The PDK used here is IHP SG13G2 with a modified .lib file: the timing, capacitance and power values were changed, while the .lef, .gds and wire RC files are unchanged. All results below are for the modified .lib, and differ from what the original PDK gives.

==> src/rtl/uart_pkg.sv <==
// ============================================================================
// uart_pkg : shared types and constants for the multi-byte UART receiver
// Revision : 1.0
// ============================================================================
`default_nettype none

package uart_pkg;

  typedef enum logic [2:0] {
    IDLE      = 3'd0,
    START     = 3'd1,
    DATA      = 3'd2,
    STOP      = 3'd3,
    GAP       = 3'd4,
    WAIT_HIGH = 3'd5
  } rx_state_t;

  localparam logic [1:0] ERR_FRAMING = 2'b01;
  localparam logic [1:0] ERR_TIMEOUT = 2'b10;

  localparam int DEFAULT_CLKS_PER_BIT = 5208;
  localparam int MAX_BYTES            = 16;

  // Index of the final byte of a message: 0 and 1 both mean one byte, >16 clamps.
  function automatic logic [3:0] last_idx(input logic [4:0] len);
    if (len <= 5'd1) begin
      return 4'd0;
    end else if (len >= 5'(MAX_BYTES)) begin
      return 4'(MAX_BYTES - 1);
    end else begin
      return 4'(len - 5'd1);
    end
  endfunction

endpackage

`default_nettype wire

==> src/rtl/rx_bps_module.sv <==
// ============================================================================
// rx_bps_module : bit-period counter producing a one-cycle sample tick
// Revision      : 1.0
// ============================================================================
`default_nettype none

module rx_bps_module #(
  parameter int CLKS_PER_BIT = 5208
) (
  input  logic clk,
  input  logic rst_n,
  input  logic i_en,
  input  logic i_half_load,
  output logic o_sample_tick
);

  localparam int            c_cw   = (CLKS_PER_BIT > 1) ? $clog2(CLKS_PER_BIT) : 1;
  localparam logic [c_cw-1:0] c_last = c_cw'(CLKS_PER_BIT - 1);
  // Preloading to the half point makes the first tick land mid start bit.
  localparam logic [c_cw-1:0] c_half = c_cw'(CLKS_PER_BIT / 2 - 1);

  logic [c_cw-1:0] r_cnt;
  logic            w_tick;

  assign w_tick        = i_en && (r_cnt == c_last);
  assign o_sample_tick = w_tick;

  always_ff @(posedge clk or negedge rst_n) begin
    if (!rst_n) begin
      r_cnt <= '0;
    end else if (i_half_load) begin
      r_cnt <= c_half;
    end else if (!i_en || w_tick) begin
      r_cnt <= '0;
    end else begin
      r_cnt <= r_cnt + 1'b1;
    end
  end

endmodule

`default_nettype wire

==> src/rtl/uart_rx_frame.sv <==
// ============================================================================
// uart_rx_frame : UART receiver assembling up to 16 bytes (MSB byte first)
//                 into one 128-bit message with done/error pulses
// Revision      : 1.0
// ============================================================================
`default_nettype none

module uart_rx_frame
  import uart_pkg::*;
#(
  parameter int CLKS_PER_BIT = DEFAULT_CLKS_PER_BIT,
  parameter int TIMEOUT_BITS = 20
) (
  input  logic         clk,
  input  logic         rst_n,
  input  logic         i_rx_pin_in,
  input  logic [4:0]   i_len,
  output logic [127:0] o_rx_data,
  output logic         o_rx_done,
  output logic         o_rx_busy,
  output logic         o_rx_err,
  output logic [1:0]   o_err_code
);

  localparam int c_tw = $clog2(TIMEOUT_BITS + 1);

  logic           r_sync1;
  logic           r_sync2;
  logic           w_rxs;
  rx_state_t      r_state;
  rx_state_t      w_next;
  logic [3:0]     r_byte_idx;
  logic [3:0]     r_last_idx;
  logic [2:0]     r_bit_idx;
  logic [7:0]     r_byte;
  logic [127:0]   r_shreg;
  logic [127:0]   w_shreg_next;
  logic [127:0]   r_rx_data;
  logic           r_done;
  logic           r_busy;
  logic           r_err;
  logic [1:0]     r_err_code;
  logic [c_tw-1:0] r_to_bits;

  logic           w_bit_tick;
  logic           w_to_tick;
  logic           w_bps_en;
  logic           w_to_run;
  logic           w_timeout;
  logic           w_last_byte;
  logic [3:0]     w_pos;
  logic           w_half_load;
  logic           w_first_start;
  logic           w_shift;
  logic           w_store;
  logic           w_done;
  logic           w_err;
  logic [1:0]     w_err_code_n;

  always_ff @(posedge clk or negedge rst_n) begin
    if (!rst_n) begin
      r_sync1 <= 1'b1;
      r_sync2 <= 1'b1;
    end else begin
      r_sync1 <= i_rx_pin_in;
      r_sync2 <= r_sync1;
    end
  end

  assign w_rxs       = r_sync2;
  assign w_bps_en    = (r_state == START) || (r_state == DATA) || (r_state == STOP);
  // The gap timer keeps running through a false start seen between bytes.
  assign w_to_run    = (r_state == GAP) || ((r_state == START) && (r_byte_idx != 4'd0));
  assign w_timeout   = (r_to_bits == c_tw'(TIMEOUT_BITS));
  assign w_last_byte = (r_byte_idx == r_last_idx);
  assign w_pos       = r_last_idx - r_byte_idx;

  rx_bps_module #(.CLKS_PER_BIT(CLKS_PER_BIT)) u_bit_bps (
    .clk          (clk),
    .rst_n        (rst_n),
    .i_en         (w_bps_en),
    .i_half_load  (w_half_load),
    .o_sample_tick(w_bit_tick)
  );

  rx_bps_module #(.CLKS_PER_BIT(CLKS_PER_BIT)) u_gap_bps (
    .clk          (clk),
    .rst_n        (rst_n),
    .i_en         (w_to_run),
    .i_half_load  (1'b0),
    .o_sample_tick(w_to_tick)
  );

  always_ff @(posedge clk or negedge rst_n) begin
    if (!rst_n) begin
      r_state <= IDLE;
    end else begin
      r_state <= w_next;
    end
  end

  always_comb begin
    w_next        = r_state;
    w_half_load   = 1'b0;
    w_first_start = 1'b0;
    w_shift       = 1'b0;
    w_store       = 1'b0;
    w_done        = 1'b0;
    w_err         = 1'b0;
    w_err_code_n  = ERR_FRAMING;
    case (r_state)
      IDLE: begin
        if (!w_rxs) begin
          w_next      = START;
          w_half_load = 1'b1;
        end
      end
      START: begin
        if (w_bit_tick) begin
          if (w_rxs) begin
            w_next = (r_byte_idx != 4'd0) ? GAP : IDLE;
          end else begin
            w_next        = DATA;
            w_first_start = (r_byte_idx == 4'd0);
          end
        end
      end
      DATA: begin
        if (w_bit_tick) begin
          w_shift = 1'b1;
          if (r_bit_idx == 3'd7) begin
            w_next = STOP;
          end
        end
      end
      STOP: begin
        if (w_bit_tick) begin
          if (w_rxs) begin
            w_store = 1'b1;
            if (w_last_byte) begin
              w_done = 1'b1;
              w_next = IDLE;
            end else begin
              w_next = GAP;
            end
          end else begin
            w_err        = 1'b1;
            w_err_code_n = ERR_FRAMING;
            w_next       = WAIT_HIGH;
          end
        end
      end
      GAP: begin
        if (!w_rxs) begin
          w_next      = START;
          w_half_load = 1'b1;
        end else if (w_timeout) begin
          w_err        = 1'b1;
          w_err_code_n = ERR_TIMEOUT;
          w_next       = IDLE;
        end
      end
      WAIT_HIGH: begin
        if (w_rxs) begin
          w_next = IDLE;
        end
      end
      default: begin
        w_next = IDLE;
      end
    endcase
  end

  always_comb begin
    w_shreg_next = r_shreg;
    if (w_store) begin
      w_shreg_next[{w_pos, 3'b000} +: 8] = r_byte;
    end
  end

  always_ff @(posedge clk or negedge rst_n) begin
    if (!rst_n) begin
      r_byte_idx <= 4'd0;
      r_last_idx <= 4'd0;
      r_bit_idx  <= 3'd0;
      r_byte     <= 8'd0;
      r_shreg    <= '0;
      r_rx_data  <= '0;
      r_done     <= 1'b0;
      r_busy     <= 1'b0;
      r_err      <= 1'b0;
      r_err_code <= 2'b00;
      r_to_bits  <= '0;
    end else begin
      r_done  <= w_done;
      r_err   <= w_err;
      r_shreg <= w_shreg_next;
      if (w_err) begin
        r_err_code <= w_err_code_n;
      end
      if (w_first_start) begin
        r_shreg    <= '0;
        r_last_idx <= last_idx(i_len);
        r_busy     <= 1'b1;
      end
      if (w_shift) begin
        r_byte    <= {w_rxs, r_byte[7:1]};
        r_bit_idx <= r_bit_idx + 1'b1;
      end
      if (w_store) begin
        r_byte_idx <= r_byte_idx + 1'b1;
      end
      if (w_done) begin
        r_rx_data  <= w_shreg_next;
        r_busy     <= 1'b0;
        r_byte_idx <= 4'd0;
      end
      if (w_err) begin
        r_busy     <= 1'b0;
        r_byte_idx <= 4'd0;
      end
      if (!w_to_run) begin
        r_to_bits <= '0;
      end else if (w_to_tick && !w_timeout) begin
        r_to_bits <= r_to_bits + 1'b1;
      end
    end
  end

  assign o_rx_data  = r_rx_data;
  assign o_rx_done  = r_done;
  assign o_rx_busy  = r_busy;
  assign o_rx_err   = r_err;
  assign o_err_code = r_err_code;

endmodule

`default_nettype wire

==> config.mk <==
export PLATFORM = ihp-sg13g2
export DESIGN_NAME = uart_rx_frame
export DESIGN_NICKNAME = d
export VERILOG_FILES = /design/src/rtl/uart_pkg.sv /design/src/rtl/rx_bps_module.sv /design/src/rtl/uart_rx_frame.sv
export SDC_FILE = /design/constraint.sdc
export NUM_CORES = 1
export LEC_CHECK = 0
export ABC_CLOCK_PERIOD_IN_PS = 1450
export BUFFER_PORTS_ARGS = -buffer_cell sg13g2_buf_2
export CELL_PAD_IN_SITES_DETAIL_PLACEMENT = 1
export CELL_PAD_IN_SITES_GLOBAL_PLACEMENT = 2
export CORE_ASPECT_RATIO = 2
export CORE_MARGIN = 25
export CORE_UTILIZATION = 38
export CTS_CLUSTER_SIZE = 5
export DETAILED_ROUTE_END_ITERATION = 8
export LIB_FILES = /design/modified/sg13g2_stdcell_typ_1p20V_25C.lib
export PLACE_DENSITY = 0.88
export SLEW_MARGIN = 20
export SYNTH_ARGS = -nofsm -noshare
export SYNTH_HDL_FRONTEND = slang
export SYNTH_HIERARCHICAL = 1
export SYNTH_SLANG_ARGS = --single-unit
export TNS_END_PERCENT = 10
==> constraint.sdc <==
create_clock -name clk -period 1.45 [get_ports clk]
set_input_delay 0.145 -clock clk [delete_from_list [all_inputs] [get_ports clk]]
set_output_delay 0.145 -clock clk [all_outputs]
set_load 0.01 [all_outputs]
==> ihp-sg13g2_excerpts/config.mk <==
# From ihp-sg13g2/config.mk (excerpt)
# A value set with ?= is a default, which the design's own settings replace.
export DONT_USE_CELLS += \
sg13g2_lgcp_1 \
sg13g2_sighold \
sg13g2_slgcp_1 \
sg13g2_dfrbp_2
export IO_PLACER_V ?= Metal2
export IO_PLACER_H ?= Metal3
export MIN_ROUTING_LAYER    ?= Metal2
export MAX_ROUTING_LAYER    ?= Metal5
==> ihp-sg13g2_excerpts/tech.lef <==
# From ihp-sg13g2/lef/sg13g2_tech.lef (excerpt)
LAYER Metal2
  TYPE ROUTING ;
  DIRECTION VERTICAL ;
  PITCH 0.48 ;
  WIDTH 0.20 ;
END Metal2
LAYER Metal3
  TYPE ROUTING ;
  DIRECTION HORIZONTAL ;
  PITCH 0.42 ;
  WIDTH 0.20 ;
END Metal3
LAYER Metal4
  TYPE ROUTING ;
  DIRECTION VERTICAL ;
  PITCH 0.48 ;
  WIDTH 0.20 ;
END Metal4
LAYER Metal5
  TYPE ROUTING ;
  DIRECTION HORIZONTAL ;
  PITCH 0.42 ;
  WIDTH 0.20 ;
END Metal5
# From ihp-sg13g2/lef/sg13g2_stdcell.lef (excerpt)
SITE CoreSite
  CLASS CORE ;
  SIZE 0.48 BY 3.78 ;
END CoreSite
==> ihp-sg13g2_excerpts/setRC.tcl <==
# From ihp-sg13g2/setRC.tcl (excerpt)
# kohm/um and pF/um, for estimates until the routed wires are extracted.
set_layer_rc -layer Metal2 -resistance 2.53519E-03 -capacitance 1.69121E-04
set_layer_rc -layer Metal3 -resistance 1.54329E-03 -capacitance 1.82832E-04
set_layer_rc -layer Metal4 -resistance 6.31424E-04 -capacitance 1.66454E-04
set_layer_rc -layer Metal5 -resistance 6.84051E-04 -capacitance 8.57431E-05
set_wire_rc -signal -resistance 2.07259E-03 -capacitance 1.73072E-04
set_wire_rc -clock -resistance 2.48603E-03 -capacitance 1.44812E-04
==> ihp-sg13g2_excerpts/modified/cells.lib <==
/* modified .lib: these are not the original PDK's values */
/* Excerpt of the modified library that the flow read. It holds, for a selection of cell families,
   the type with the most total area after synthesis of run 1. Some cells of the worst setup path
   after layout of run 1 are included. Delay tables are given for some arcs of that path, cut to the
   rows and columns near its slews and loads. Of an arc's conditions, only those that set its delay
   on the path are kept. The other tables are samples, cut to their first index points. Everything
   else is left out. */
/* /design/modified/sg13g2_stdcell_typ_1p20V_25C.lib (modified) */
library (sg13g2_stdcell_typ_1p20V_25C) {
  delay_model : table_lookup;
  capacitive_load_unit (1,pf);
  leakage_power_unit : "1pW";
  time_unit : "1ns";
  voltage_unit : "1V";
  input_threshold_pct_fall : 50;
  input_threshold_pct_rise : 50;
  nom_voltage : 1.2;
  output_threshold_pct_fall : 50;
  output_threshold_pct_rise : 50;
  slew_lower_threshold_pct_fall : 20;
  slew_lower_threshold_pct_rise : 20;
  slew_upper_threshold_pct_fall : 80;
  slew_upper_threshold_pct_rise : 80;
  power_lut_template (POWER_7x7ds1) {
    variable_1 : input_transition_time;
    variable_2 : total_output_net_capacitance;
  }
  lu_table_template (TIMING_DELAY_7x7ds1) {
    variable_1 : input_net_transition;
    variable_2 : total_output_net_capacitance;
  }
  power_lut_template (passive_POWER_7x1ds1) {
    variable_1 : input_transition_time;
  }
  cell (sg13g2_a21oi_1) {
    area : 9.072;
    cell_leakage_power : 105.319;
    pin (Y) {
      direction : "output";
      function : "!((A1*A2)+B1)";
      timing () {
        related_pin : "B1";
        timing_sense : negative_unate;
        timing_type : combinational;
        when : "(A1 * !A2)";
        cell_rise (TIMING_DELAY_7x7ds1) {
          index_1 ("0.0186, 0.0966");
          index_2 ("0.001, 0.0234");
          values ( \
            "0.0300912, 0.12096", \
            "0.0486025, 0.144921" \
          );
        }
      }
    }
    pin (A1) {
      direction : "input";
      capacitance : 0.00424963;
    }
    pin (A2) {
      direction : "input";
      capacitance : 0.00429978;
    }
    pin (B1) {
      direction : "input";
      capacitance : 0.00405839;
    }
  }
  cell (sg13g2_and2_1) {
    area : 9.072;
    cell_leakage_power : 138.986;
    pin (X) {
      direction : "output";
      function : "(A*B)";
    }
    pin (A) {
      direction : "input";
      capacitance : 0.00330533;
    }
    pin (B) {
      direction : "input";
      capacitance : 0.00329696;
    }
  }
  cell (sg13g2_and3_1) {
    area : 12.7008;
    pin (X) {
      direction : "output";
      function : "(A*B*C)";
      timing () {
        related_pin : "C";
        timing_sense : positive_unate;
        timing_type : combinational;
        cell_rise (TIMING_DELAY_7x7ds1) {
          index_1 ("0.0186, 0.0966, 0.174");
          index_2 ("0.0234, 0.039");
          values ( \
            "0.165841, 0.20686", \
            "0.19345, 0.234378", \
            "0.214131, 0.255292" \
          );
        }
      }
    }
    pin (A) {
      direction : "input";
      capacitance : 0.00329644;
    }
    pin (B) {
      direction : "input";
      capacitance : 0.00326873;
    }
    pin (C) {
      direction : "input";
      capacitance : 0.00327922;
    }
  }
  cell (sg13g2_buf_1) {
    area : 7.2576;
    cell_leakage_power : 126.865;
    pin (X) {
      direction : "output";
      function : "A";
    }
    pin (A) {
      direction : "input";
      capacitance : 0.00305558;
    }
  }
  cell (sg13g2_buf_2) {
    area : 9.072;
    pin (X) {
      direction : "output";
      function : "A";
      timing () {
        related_pin : "A";
        timing_sense : positive_unate;
        timing_type : combinational;
        cell_rise (TIMING_DELAY_7x7ds1) {
          index_1 ("0.0186, 0.0966, 0.174");
          index_2 ("0.001, 0.0468");
          values ( \
            "0.035323, 0.0795073", \
            "0.0589103, 0.103775", \
            "0.0741718, 0.11997" \
          );
        }
      }
    }
    pin (A) {
      direction : "input";
      capacitance : 0.003536;
    }
  }
  cell (sg13g2_dfrbpq_1) {
    area : 48.9888;
    cell_leakage_power : 678.986;
    pin (Q) {
      direction : "output";
      function : "IQ";
      timing () {
        related_pin : "CLK";
        timing_sense : non_unate;
        timing_type : rising_edge;
        cell_fall (TIMING_DELAY_7x7ds1) {
          index_1 ("0.0186, 0.0966, 0.174");
          index_2 ("0.0234, 0.039");
          values ( \
            "0.150565, 0.175486", \
            "0.177734, 0.202754", \
            "0.195917, 0.22091" \
          );
        }
      }
    }
    pin (CLK) {
      direction : "input";
      capacitance : 0.00312974;
      internal_power () {
        rise_power (passive_POWER_7x1ds1) {
          index_1 ("0.0186, 0.0966, 0.174");
          values ( \
            "0.0159074, 0.0153511, 0.0153891" \
          );
        }
      }
    }
    pin (D) {
      direction : "input";
      capacitance : 0.00160417;
    }
    pin (RESET_B) {
      direction : "input";
      capacitance : 0.00574793;
    }
    ff (IQ,IQN) {
      clear : "RESET_B'";
      clocked_on : "CLK";
      next_state : "D";
    }
  }
  cell (sg13g2_inv_1) {
    area : 5.4432;
    cell_leakage_power : 78.124;
    pin (Y) {
      direction : "output";
      function : "!(A)";
      timing () {
        related_pin : "A";
        timing_sense : negative_unate;
        timing_type : combinational;
        cell_rise (TIMING_DELAY_7x7ds1) {
          index_1 ("0.0186, 0.0966");
          index_2 ("0.001, 0.0234, 0.039");
          values ( \
            "0.0164518, 0.0679175, 0.10251", \
            "0.0318667, 0.101903, 0.137874" \
          );
        }
      }
    }
    pin (A) {
      direction : "input";
      capacitance : 0.00312552;
    }
  }
  cell (sg13g2_mux2_1) {
    area : 18.144;
    cell_leakage_power : 416.313;
    pin (X) {
      direction : "output";
      function : "(!S*A0)+(S*A1)";
      timing () {
        related_pin : "A0";
        timing_sense : positive_unate;
        timing_type : combinational;
        cell_rise (TIMING_DELAY_7x7ds1) {
          index_1 ("0.0186, 0.0966");
          index_2 ("0.001, 0.0234");
          values ( \
            "0.0451022, 0.0854183", \
            "0.0653764, 0.105882" \
          );
        }
      }
      internal_power () {
        related_pin : "S";
        rise_power (POWER_7x7ds1) {
          index_1 ("0.0186, 0.0966");
          index_2 ("0.001, 0.0234, 0.039");
          values ( \
            "0.0119813, 0.0124837, 0.01252", \
            "0.0118608, 0.0123377, 0.0124148" \
          );
        }
      }
    }
    pin (A0) {
      direction : "input";
      capacitance : 0.00266933;
    }
    pin (A1) {
      direction : "input";
      capacitance : 0.00276923;
    }
    pin (S) {
      direction : "input";
      capacitance : 0.0048483;
    }
  }
  cell (sg13g2_nand4_1) {
    area : 10.8864;
    cell_leakage_power : 95.2347;
    pin (Y) {
      direction : "output";
      function : "!(A*B*C*D)";
      timing () {
        related_pin : "C";
        timing_sense : negative_unate;
        timing_type : combinational;
        cell_fall (TIMING_DELAY_7x7ds1) {
          index_1 ("0.0186, 0.0966");
          index_2 ("0.001, 0.0234");
          values ( \
            "0.04593, 0.149126", \
            "0.0608072, 0.166519" \
          );
        }
      }
    }
    pin (A) {
      direction : "input";
      capacitance : 0.00298587;
    }
    pin (B) {
      direction : "input";
      capacitance : 0.00313075;
    }
    pin (C) {
      direction : "input";
      capacitance : 0.00315023;
    }
    pin (D) {
      direction : "input";
      capacitance : 0.00311931;
    }
  }
  cell (sg13g2_nor2_1) {
    area : 7.2576;
    pin (Y) {
      direction : "output";
      function : "!(A+B)";
      timing () {
        related_pin : "A";
        timing_sense : negative_unate;
        timing_type : combinational;
        cell_rise (TIMING_DELAY_7x7ds1) {
          index_1 ("0.0186, 0.0966, 0.174");
          index_2 ("0.001, 0.0234");
          values ( \
            "0.0415284, 0.171188", \
            "0.0649545, 0.202", \
            "0.0776833, 0.228884" \
          );
        }
      }
    }
    pin (A) {
      direction : "input";
      capacitance : 0.00340556;
    }
    pin (B) {
      direction : "input";
      capacitance : 0.00326935;
    }
  }
  cell (sg13g2_nor2b_1) {
    area : 9.072;
    cell_leakage_power : 174.546;
    pin (Y) {
      direction : "output";
      function : "!(A+!B_N)";
      internal_power () {
        related_pin : "B_N";
        rise_power (POWER_7x7ds1) {
          index_1 ("0.0186, 0.0966, 0.174");
          index_2 ("0.001, 0.0234, 0.039");
          values ( \
            "0.00746559, 0.00775177, 0.00773134", \
            "0.00729512, 0.00766143, 0.00782173", \
            "0.00723805, 0.00757451, 0.00758619" \
          );
        }
      }
    }
    pin (A) {
      direction : "input";
      capacitance : 0.0032743;
    }
    pin (B_N) {
      direction : "input";
      capacitance : 0.00253784;
    }
  }
  cell (sg13g2_o21ai_1) {
    area : 9.072;
    cell_leakage_power : 157.034;
    pin (Y) {
      direction : "output";
      function : "!((A1+A2)*B1)";
      timing () {
        related_pin : "A1";
        timing_sense : negative_unate;
        timing_type : combinational;
        cell_fall (TIMING_DELAY_7x7ds1) {
          index_1 ("0.0186, 0.0966");
          index_2 ("0.001, 0.0234, 0.039");
          values ( \
            "0.0250251, 0.0763474, 0.111292", \
            "0.0395346, 0.0953397, 0.130537" \
          );
        }
      }
    }
    pin (A1) {
      direction : "input";
      capacitance : 0.0032704;
    }
    pin (A2) {
      direction : "input";
      capacitance : 0.00324038;
    }
    pin (B1) {
      direction : "input";
      capacitance : 0.00311334;
    }
  }
  cell (sg13g2_or4_1) {
    area : 14.5152;
    cell_leakage_power : 153.895;
    pin (X) {
      direction : "output";
      function : "(A+B+C+D)";
      timing () {
        related_pin : "D";
        timing_sense : positive_unate;
        timing_type : combinational;
        cell_fall (TIMING_DELAY_7x7ds1) {
          index_1 ("0.0186, 0.0966, 0.174");
          index_2 ("0.001, 0.0234, 0.039");
          values ( \
            "0.0802087, 0.12964, 0.153521", \
            "0.0949483, 0.144582, 0.168246", \
            "0.108612, 0.158473, 0.182311" \
          );
        }
      }
    }
    pin (A) {
      direction : "input";
      capacitance : 0.0024067;
    }
    pin (B) {
      direction : "input";
      capacitance : 0.00232235;
    }
    pin (C) {
      direction : "input";
      capacitance : 0.00229188;
    }
    pin (D) {
      direction : "input";
      capacitance : 0.00221553;
    }
  }
  cell (sg13g2_tielo) {
    area : 7.2576;
    cell_leakage_power : 96.0277;
    pin (L_LO) {
      direction : "output";
      function : "0";
    }
  }
  cell (sg13g2_xnor2_1) {
    area : 14.5152;
    cell_leakage_power : 220.087;
    pin (Y) {
      direction : "output";
      function : "!(A^B)";
      timing () {
        related_pin : "A";
        timing_sense : non_unate;
        timing_type : combinational;
        cell_rise (TIMING_DELAY_7x7ds1) {
          index_1 ("0.0186, 0.0966");
          index_2 ("0.001, 0.0234, 0.039");
          values ( \
            "0.0310058, 0.106257, 0.157518", \
            "0.0467045, 0.124592, 0.176061" \
          );
        }
      }
    }
    pin (A) {
      direction : "input";
      capacitance : 0.0059591;
    }
    pin (B) {
      direction : "input";
      capacitance : 0.00539361;
    }
  }
}
(results with the modified .lib)
### Word level (Yosys, flattened, before mapping)

Cells that the tools add are included.

* memory bits (read-only): 0
* output and inout bits: 133
* memories kept: 0
* register bits: 316
* latch bits: 0
* bits of input ports: 8
* RAM bits: 0
* word-level logic and storage cells: 115

* bitwise logic cells: 0
* divide/modulo/power cells: 0
* add/sub/neg operators: 8
* equal/unequal tests: 18
* magnitude comparators: 2
* shift operators: 2
* multipliers: 0
* reduce and logical (&&, ||, !) cells: 19
* muxes and demuxes: 50

Operators with widths (number)
* $mux 128: 2
* $bwmux 128: 1
* $shift 8x9->128 const A: 1
* $shiftx 8x9->128: 1
* $mux 13: 3
* $mux 3: 12
* $add 13x1->13 const B: 2
* $eq 13x13->1 const B: 2
* $mux 1: 20
* $mux 4: 5
* $pmux 3 s6: 1
* $mux 5: 2
* $eq 3x3->1 const B: 3
* $neg 7->9: 1
* $ne 2x1->1 const B: 4
* $reduce_and 7->1: 1
* $eq 3x2->1 const B: 2
* $mux 2: 3
* $ne 2x2->1 const B: 3
* $reduce_bool 3->1: 2
* $add 5x1->5 const B: 1
* $eq 5x5->1 const B: 1
* $ge 5x5->1 const B: 1
* $le 5x1->1 const B: 1
* 15 further kinds: 24

### Depth between registers and ports, before layout

Gate-level depths: netlist of run 1.

* word-level depth: 9
* mapped depth: 17
* gate-level depth less buffers: 11

### Cells and area by module

The synthesis of run 1 kept the hierarchy.

By module, submodules not included
* uart_rx_frame: area an instance 22643.6 um^2, cells an instance 1040, instances 1, sequential area each 13814.8 um^2
* rx_bps_module: area an instance 1213.8 um^2, cells an instance 68, instances 2, sequential area each 636.9 um^2

### Worst setup path after synthesis of run 1

Ideal clock, no wire load.

* path kind: register to register
* from: register r_state[0]
* to: register r_rx_data[104] (netlist: o_rx_data[104])
* required time: 1366 ps
* period minus slack after synthesis: 1362 ps
* path buffers: 7
* setup time: 84 ps
* cell stages (with the launch flop): 18
* slack: 88 ps
* data arrival time: 1277 ps
* path through: dfrbpq_1 buf_2 nor2_1 nor2_1 nand4_1 or4_1 inv_1 nand3b_1 buf_1 or4_1 buf_2 or2_1 buf_1 nor2_1 buf_4 buf_8 buf_4 mux2_1

* longest elaborated chain between the ends: 7
* elaborated cells between the ends (all ways): 11
* classes of those cells: eq/ne: 3; mux: 5; reduce/logical: 3

RTL lines
* start, declared: line uart_rx_frame.sv:30 `rx_state_t r_state;`
* start signal, assigned: line uart_rx_frame.sv:98 `r_state <= w_next;`
* $eq 3x1->1 or $eq 3x2->1 (tied branches): line uart_rx_frame.sv:71 `assign w_bps_en = (r_state == START) || (r_state == DATA) || (r_state == STOP);`
* $logic_or 1x1->1: line uart_rx_frame.sv:71
* $logic_or 1x1->1 (*): line uart_rx_frame.sv:71
* named net w_bps_en: line uart_rx_frame.sv:47 `logic w_bps_en;`
* $logic_and 1x1->1 (*): line rx_bps_module.sv:25 `assign w_tick = i_en && (r_cnt == c_last);`
* named net w_bit_tick: line uart_rx_frame.sv:45 `logic w_bit_tick;`
* $mux 1: line uart_rx_frame.sv:137 `if (w_bit_tick) begin`
* $mux 1: line uart_rx_frame.sv:111 `case (r_state)`
* $mux 128: line uart_rx_frame.sv:176 `if (w_store) begin`
* end signal, assigned: line uart_rx_frame.sv:214 `r_rx_data <= w_shreg_next;`
* end, declared: line uart_rx_frame.sv:38 `logic [127:0] r_rx_data;`

The timed path passes the listed nets; every way through them passes the cells marked *.
A chain may end at the register's enable or synchronous reset.

### Worst setup path in the final report of run 1

* from: register r_state[2]
* to: register r_shreg[16]

* longest elaborated chain between the ends: 8
* elaborated cells between the ends (all ways): 12
* classes of those cells: eq/ne: 3; mux: 6; reduce/logical: 3

RTL lines
* $eq 3x1->1 or $eq 3x2->1 (tied branches): line uart_rx_frame.sv:71
* $logic_or 1x1->1: line uart_rx_frame.sv:71
* $logic_or 1x1->1 (*): line uart_rx_frame.sv:71
* named net w_bps_en: line uart_rx_frame.sv:47
* $logic_and 1x1->1 (*): line rx_bps_module.sv:25
* named net w_bit_tick: line uart_rx_frame.sv:45
* $mux 1: line uart_rx_frame.sv:137
* $mux 1: line uart_rx_frame.sv:111
* $mux 128: line uart_rx_frame.sv:176
* $mux 128 (*): line uart_rx_frame.sv:201 `if (w_first_start) begin`
* end signal, assigned: line uart_rx_frame.sv:197 `r_shreg <= w_shreg_next;`
* end, declared: line uart_rx_frame.sv:36 `logic [127:0] r_shreg;`

Marks and branches as above.

### Use of the excerpt's cells after synthesis of run 1

Instances and area
* dfrbpq_1: number 308, total area 15088.6 um^2
* mux2_1: number 201, total area 3646.9 um^2
* nor2b_1: number 95, total area 861.8 um^2
* o21ai_1: number 84, total area 762.0 um^2
* nand4_1: number 52, total area 566.1 um^2
* xnor2_1: number 31, total area 450.0 um^2
* nor2_1: number 48, total area 348.4 um^2
* buf_1: number 42, total area 304.8 um^2
* inv_1: number 48, total area 261.3 um^2
* buf_2: number 25, total area 226.8 um^2
* a21oi_1: number 22, total area 199.6 um^2
* and2_1: number 15, total area 136.1 um^2
* or4_1: number 6, total area 87.1 um^2
* and3_1: number 5, total area 63.5 um^2
* tielo: number 1, total area 7.3 um^2
* other types (21): number 193, total area 2061.0 um^2
* total: number 1176, total area 25071.3 um^2

### Slew, load and delay along the final worst setup path of run 1

Extracted parasitics: loads include the wires, and delays are computed at the effective capacitance, not at the whole load.

* path kind: register to register
* launch clock arrival: 0.2032 ns

Arc by arc
* dfrbpq_1: pins CLK->Q, transitions rise->fall, input wire delay 0.0000 ns, input transition 0.0139 ns, fanout 7, output load 0.0330 pF, arc delay 0.1640 ns
* nor2_1: pins A->Y, transitions fall->rise, input wire delay 0.0006 ns, input transition 0.0767 ns, fanout 2, output load 0.0090 pF, arc delay 0.1074 ns
* nand4_1: pins C->Y, transitions rise->fall, input wire delay 0.0001 ns, input transition 0.0926 ns, fanout 1, output load 0.0036 pF, arc delay 0.0721 ns
* or4_1: pins D->X, transitions fall->fall, input wire delay 0.0000 ns, input transition 0.0501 ns, fanout 3, output load 0.0151 pF, arc delay 0.1171 ns
* inv_1: pins A->Y, transitions fall->rise, input wire delay 0.0002 ns, input transition 0.0463 ns, fanout 4, output load 0.0238 pF, arc delay 0.0807 ns
* nand3b_1: pins B->Y, transitions rise->fall, input wire delay 0.0006 ns, input transition 0.0831 ns, fanout 2, output load 0.0080 pF, arc delay 0.0705 ns
* or4_1: pins C->X, transitions fall->fall, input wire delay 0.0001 ns, input transition 0.0546 ns, fanout 2, output load 0.0075 pF, arc delay 0.1160 ns
* buf_1: pins A->X, transitions fall->fall, input wire delay 0.0000 ns, input transition 0.0315 ns, fanout 4, output load 0.0289 pF, arc delay 0.0789 ns
* a21oi_1: pins B1->Y, transitions fall->rise, input wire delay 0.0007 ns, input transition 0.0601 ns, fanout 1, output load 0.0048 pF, arc delay 0.0559 ns
* buf_2: pins A->X, transitions rise->rise, input wire delay 0.0000 ns, input transition 0.0483 ns, fanout 4, output load 0.0216 pF, arc delay 0.0641 ns
* and3_1: pins C->X, transitions rise->rise, input wire delay 0.0005 ns, input transition 0.0343 ns, fanout 4, output load 0.0251 pF, arc delay 0.1756 ns
* buf_1: pins A->X, transitions rise->rise, input wire delay 0.0003 ns, input transition 0.1070 ns, fanout 5, output load 0.0238 pF, arc delay 0.0964 ns
* o21ai_1: pins A1->Y, transitions rise->fall, input wire delay 0.0001 ns, input transition 0.0652 ns, fanout 1, output load 0.0063 pF, arc delay 0.0465 ns

* data arrival time: 1.4519 ns
* required time: 1.5678 ns
* slack: 0.1160 ns

(results with the modified .lib)
==> results.cfg, run 1 <==
[detailed_routing]
wl_um = 55400
drt_iter0_drc = 519
wl_per_cell_um = 36.6
first_pass_iters = 5
postRouteAntennaNets = 0
wl_metal4_um = 1170
route.vias.total = 9977
wl_metal3_um = 21000
metal2_length_um = 33300
via_per_inst = 6.59
drc = 0

[power_and_ir_drop]
p_per_area_nw_per_um2 = 922
p_switching_mw = 4.06
switching_share_pct = 14.2
power_frac_seq_pct = 59.1
p_int_mw = 24.5
total_power_mw = 28.6
ir_drop_uv = 11300
pwr-share-comb_pct = 1.3
pwr-share-clk_pct = 39.5
p_leak_nw = 3530

[place]
io_buffers = 140
gp_congestion = 0.491
dp_hpwl_um = 41600
post_dp_cell_area_um2 = 27200

[timing]
slew_headroom_pct = 88.6
hold_viol = 0
min_period_over_period_pct = 92.0
finalSetupViolCount = 0
final_max_slew_viol_count = 0
max_slew.worst_pin.slew_ps = 285
drv_fanout = 1
period_minus_slack_ps = 1330
clock_skew_ps = 12.7
fmax_ghz = 0.750
rsz0062_at_grt = no
fin_tns_setup_ps = 0

[setup_path]
r2r_start = r_state[2]$_DFFE_PN0P_
regToRegEndpoint = r_shreg[16]$_DFF_PN0_
reg2regPathDepth = 12
r2r_slack_ps = 120
cpMaxStageDelayCell = and3_1
critPathRequiredTime_ps = 1570
cp_data_arrival_time_ps = 1450
cpPeakStageDelay_ps = 180
critPathKind = reg2reg
crit_path_max_fanout = 7
startpoint_type = flip-flop
worstPathCellList = nor2_1 > nand4_1 > or4_1 > inv_1 > nand3b_1 > or4_1 > buf_1 > a21oi_1 > buf_2 > and3_1 > buf_1 > o21ai_1
worstSetupEndpointType = flip-flop

[cts]
clk_pin_slew_worst_paths_ps = 10
cts-root-buf = buf_16
tritoncts = built
worstSkewPairLatency_ps = 210
cts_max_level = 4
clock_sinks = 308
cts_made_buffers = 79
clk_path_buf_depth = 3

[synthesis]
syn_nets = 1184
avgSynthCellArea_um2 = 21.3
synth.cell_area_um2 = 25100
synth.distinct_cells = 36
synth_cells = 1176
synth_ff_type = dfrbpq_1
yosysWarnings = 5
ys_ff_latch = 308
synth.yosys.seq_area_share_pct = 60.2

[layout]
finalInstanceArea_um2 = 31000
n_antenna_cell = 0
nets = 1520
layout_common_cells = dfrbpq_1 (308), mux2_1 (201), buf_2 (179), buf_1 (139), nor2b_1 (95)
final_common_cell = dfrbpq_1
area_growth_syn_to_layout_pct = 23.5
drive_gt1_share_pct = 20.0

[die]
dieWidth_um = 232
core.rowCount = 95
start_util_pct = 38.6
ios = 141
die_area_um2 = 95700
tapCellCount = 0
die_y_um = 413
core_area_um2 = 65000

[status]
outcome = finished, violations left
violations = max-fanout violations

[grt]
grt_usage_pct = 7.65
grt_max_degree = 17
antenna_found_initial = 0
grt_pass1_wl_um = 82700
overflow = 0
grt_pass1_vias = 10536

[worst_hold_path]
holdPathEnd = r_last_idx[0]$_DFFE_PN0P_
hold_path.class = in2reg
hp-start = i_len[4]
hold_depth = 3

[run]
cap_violations = 0
per-layer routing:
metal   part of all wire [%]  track usage (%)  vias to the layer above
Metal1                     -                -                     4983
Metal2                    60             21.6                     4856
Metal3                    38             10.1                      138
Metal4                   2.1            0.171                        0
Metal5                     0                0                        -
worst max path at each step:
stage / start / to / cells after the start
after global routing: r_state[1]$_DFFE_PN0P_ / r_shreg[86]$_DFF_PN0_ / 13
after floorplan: r_state[0]$_DFFE_PN0P_ / o_rx_data[104]$_DFFE_PN0P_ / 17
after CTS: r_state[2]$_DFFE_PN0P_ / o_rx_data[99]$_DFFE_PN0P_ / 11
after detailed placement: r_state[1]$_DFFE_PN0P_ / o_rx_data[99]$_DFFE_PN0P_ / 12
final: r_state[2]$_DFFE_PN0P_ / r_shreg[16]$_DFF_PN0_ / 12
after global placement: r_state[0]$_DFFE_PN0P_ / o_rx_data[99]$_DFFE_PN0P_ / 12
flip-flops by register name, summed over array words and instances (netlist names):
register and flops:
o_err_code 2, r_byte 8, u_bit_bps/r_cnt 13, r_sync2 1
r_last_idx 4, r_to_bits 5, r_shreg 120, u_gap_bps/r_cnt 13
r_byte_idx 4, o_rx_err 1, o_rx_busy 1, o_rx_data 128
o_rx_done 1, r_sync1 1, r_bit_idx 3, r_state 3
power groups by stage:
stage | Combinational [mW] | Sequential (mW) | Clock [mW]
3_3_place_gp | 0.361 | 16.9 | 0
5_1_grt | 0.423 | 16.9 | 11.7
4_1_cts | 0.384 | 16.9 | 11.3
2_1_floorplan | 0.179 | 16.9 | 0
6_report | 0.384 | 16.9 | 11.3
3_5_place_dp | 0.375 | 17.0 | 0
synthesized netlist by cell type, types with 2 or more instances:
library cell	number	area share [%]
buf_1	42	1.2
and3_1	5	0.25
nand2_1	56	1.6
xnor2_1	31	1.8
nand3_1	34	1.2
mux2_2	3	0.24
a21oi_1	22	0.80
nor2b_2	2	0.10
nand4_1	52	2.3
nor2_2	6	0.26
o21ai_1	84	3.0
xor2_1	13	0.75
dfrbpq_1	308	60
buf_4	14	0.81
a21o_1	4	0.20
mux2_1	201	15
nor2_1	48	1.4
buf_2	25	0.90
nand2b_1	8	0.29
nor4_2	7	0.61
nand3b_1	3	0.15
nor3_1	20	0.72
nor4_1	5	0.22
a22oi_1	3	0.13
or2_1	8	0.29
inv_1	48	1.0
nor2b_1	95	3.4
or4_1	6	0.35
buf_8	2	0.19
and2_1	15	0.54
metrics by stage:
step	util [%]	hold slack (ps)	worst slack, ps	instances
floorplan	-	132	88.4	1176
global placement	41.9	133	71.8	1428
detailed placement	41.9	133	71.9	1428
CTS	47.6	68.0	57.7	1511
global route	47.6	69.5	5.90	1513
finish	47.6	95.7	116	1513
worst max-delay path: cells and delay by family (launching register included):
kind                   cells  cell delay (ps)
AOI/OAI and AO/OA          2              110
buffers and inverters      4              320
DFF                        1              160
and+or+nand+nor            6              670
logic make-up after synthesis:
kind of cell,synth area share [%]
other cells,0.0289
flops,60.2
buf+inv,4.34
xor+xnor,2.55
compound gates,4.28
simple gates,13.8
mux,14.8
final cells by class:
cell class / count / area (um2)
inverter: 48 / 261
tie: 1 / 7.26
clock buffer: 81 / 3670
multi-input combinational: 735 / 8900
clock inverter: 1 / 7.26
sequential: 308 / 15100
timing repair buffer: 339 / 3020
fill: 4051 / 34000
what timing repair did:
item	CTS	global route
hold buffers	1	0
resized for setup	0	2
endpoints found under the setup margin	0	9
hold endpoints to repair	1	0
setup buffers	0	2
Power figures use the tool's default switching activity.
==> run 2: changes to the inputs <==
--- a/config.mk
+++ b/config.mk
@@ -5,17 +5,17 @@
 export SDC_FILE = /design/constraint.sdc
 export NUM_CORES = 1
 export LEC_CHECK = 0
-export ABC_CLOCK_PERIOD_IN_PS = 1450
+export ABC_CLOCK_PERIOD_IN_PS = 1400
 export BUFFER_PORTS_ARGS = -buffer_cell sg13g2_buf_2
 export CELL_PAD_IN_SITES_DETAIL_PLACEMENT = 1
 export CELL_PAD_IN_SITES_GLOBAL_PLACEMENT = 2
 export CORE_ASPECT_RATIO = 2
 export CORE_MARGIN = 25
-export CORE_UTILIZATION = 38
+export CORE_UTILIZATION = 42
 export CTS_CLUSTER_SIZE = 5
 export DETAILED_ROUTE_END_ITERATION = 8
 export LIB_FILES = /design/modified/sg13g2_stdcell_typ_1p20V_25C.lib
-export PLACE_DENSITY = 0.88
+export PLACE_DENSITY = 0.91
 export SLEW_MARGIN = 20
 export SYNTH_ARGS = -nofsm -noshare
 export SYNTH_HDL_FRONTEND = slang
==> constraint.sdc (replaced) <==
create_clock -name clk -period 1.4 [get_ports clk]
set_input_delay 0.14 -clock clk [delete_from_list [all_inputs] [get_ports clk]]
set_output_delay 0.14 -clock clk [all_outputs]
set_load 0.01 [all_outputs]
(results with the modified .lib)
==> run 2 against run 1 <==
  * The run still ends with max-fanout violations unresolved
  * Global-route usage rose by 0.87 points
  * Maximum frequency rose by 1.4%
  * Final area fell by 0.34%
  * Non-clock buffer count fell by 4
  * Clock power rose by 4%
  * Utilization rose by 4.4 points
  * Final cell count fell by 0.26%
  * Critical endpoint is now r_shreg[95]$_DFF_PN0_
==> results.cfg, run 2 (same netlist as run 1, synthesis figures left out) <==
[status]
violations = max-fanout violations
outcome = finished, violations left

[worst_hold_path]
hp-start = i_len[4]
hold_path.class = in2reg

[setup_path]
cp.buffers_inverters = 6
startpoint_type = flip-flop
critPathRequiredTime_ps = 1520
cpMaxStageDelayCell = nor4_2
worstSetupEndpointType = flip-flop
cp_data_arrival_time_ps = 1430
worstPathCellList = nor2_1 > nor2_2 > nand4_1 > or4_1 > inv_1 > buf_1 > nand2_1 > nor4_2 > buf_4 > buf_8 > buf_8 > buf_1 > nor2b_1 > mux2_1
r2r_start = r_state[0]$_DFFE_PN0P_
cp-startpoint = r_state[0]$_DFFE_PN0P_
crit_family = simple AND/OR/NAND/NOR gates
critPathKind = reg2reg
crit_path_max_fanout = 8
cpPeakStageDelay_ps = 180

[timing]
whs_ps = 89.1
fmax_ghz = 0.760
finalSetupViolCount = 0
clock_skew_ps = 13.1
min_period_over_period_pct = 93.9
hold_viol = 0
max_slew.worst_pin.slew_ps = 421
final_max_slew_viol_count = 0
period_minus_slack_ps = 1320
drv_fanout = 1
slew_headroom_pct = 83.2

[die]
core_area_um2 = 59300
core.rowCount = 91
ios = 141
die_y_um = 396
tapCellCount = 0
die_area_um2 = 88100
dieWidth_um = 223
start_util_pct = 42.3

[detailed_routing]
first_pass_iters = 5
via_per_inst = 6.66
wl_per_cell_um = 37.3
drt_iter0_drc = 651
wl_um = 56300
route.vias.total = 10046
drc = 0
postRouteAntennaNets = 0

[place]
dp_hpwl_um = 40500
gp_congestion = 0.492
io_buffers = 140
dpl.cell_count = 1425

[grt]
antenna_found_initial = 0
grt_usage_pct = 8.52
grt_pass1_vias = 10421
overflow = 0
grt_max_degree = 17
grt_pass1_wl_um = 83900

[layout]
largest_register_ffs = 128
area_growth_syn_to_layout_pct = 23.0
nets = 1516
finalNonFillerCells = 1509
layout_common_cells = dfrbpq_1 (308), mux2_1 (201), buf_2 (175), buf_1 (148), nor2b_1 (95)
fill_cells = 3598
drive_gt1_share_pct = 19.2
final_common_cell = dfrbpq_1
n_antenna_cell = 0

[cts]
clk_path_buf_depth = 3
tritoncts = built
cts_made_buffers = 79
cts_max_level = 4
clk_pin_slew_worst_paths_ps = 10
worstSkewPairLatency_ps = 210
cts-root-buf = buf_16
clock_sinks = 308

[run]
cap_violations = 0

[power_and_ir_drop]
p_leak_nw = 2950
p_per_area_nw_per_um2 = 960
ir_drop_uv = 15100
-- run 2: per-stage QoR --
stage                     setup slack, ps  TNS [ps]  util [%]  cell area, um2  power [mW]
final                                84.7         0      52.0           30900        29.6
after global routing                -3.12     -4.34      52.0           30900        30.1
after CTS                            23.5         0      52.0           30800        29.7
after detailed placement             51.4         0      45.7           27100        17.9
after global placement               88.1         0      45.7           27100        17.9
after floorplan                      38.4         0         -           25100        17.7
-- run 2: final cells by class --
type	count	area (um2)	share of cell area [%]
clock buffer	81	3670	11.9
clock inverter	1	7.26	0.0235
inverter	48	261	0.847
multi-input combinational	735	8900	28.9
sequential	308	15100	48.9
tie	1	7.26	0.0235
timing repair buffer	335	2910	9.43
-- run 2: per-layer routing --
metal / global-route usage, % / part of all wire (%) / up-vias / wire (um)
Metal4: 0.303 / 3.6 / 0 / 2040
Metal1: - / - / 4979 / -
Metal3: 10.7 / 36 / 225 / 20500
Metal5: 0 / 0 / - / 0
Metal2: 24.5 / 60 / 4842 / 33700
-- run 2: worst min-delay path, delay by kind of cell --
kind | cells | cell delay, ps
AOI/OAI and AO/OA | 2 | 60
buffers and inverters | 1 | 50
-- run 2: path summary, 6_finish.rpt --
kind / depth (start not counted) / to / slack, ps
setup / recovery: 14 / r_shreg[95]$_DFF_PN0_ / 80
hold / removal: 3 / r_last_idx[2]$_DFFE_PN0P_ / 90
setup reg to reg: 14 / r_shreg[95]$_DFF_PN0_ / 80
hold reg to reg: 0 / r_sync2$_DFF_PN1_ / 140
max in group asynchronous: 4 / o_rx_data[101]$_DFFE_PN0P_ / 810
min in group asynchronous: 2 / r_shreg[23]$_DFF_PN0_ / 260
-- run 2: timing repair --
item / 4_1_cts / 5_1_grt
setup buffers: 0 / 1
endpoints found under the hold margin: 1 / 0
setup endpoints to repair: 0 / 105
resized for setup: 0 / 9
hold buffers: 1 / 0
-- run 2: power by group --
group          total [mW]  switching (mW)  internal (mW)
Clock                11.7            3.91           7.83
Sequential           17.5          0.0863           17.4
Combinational       0.396           0.259          0.137
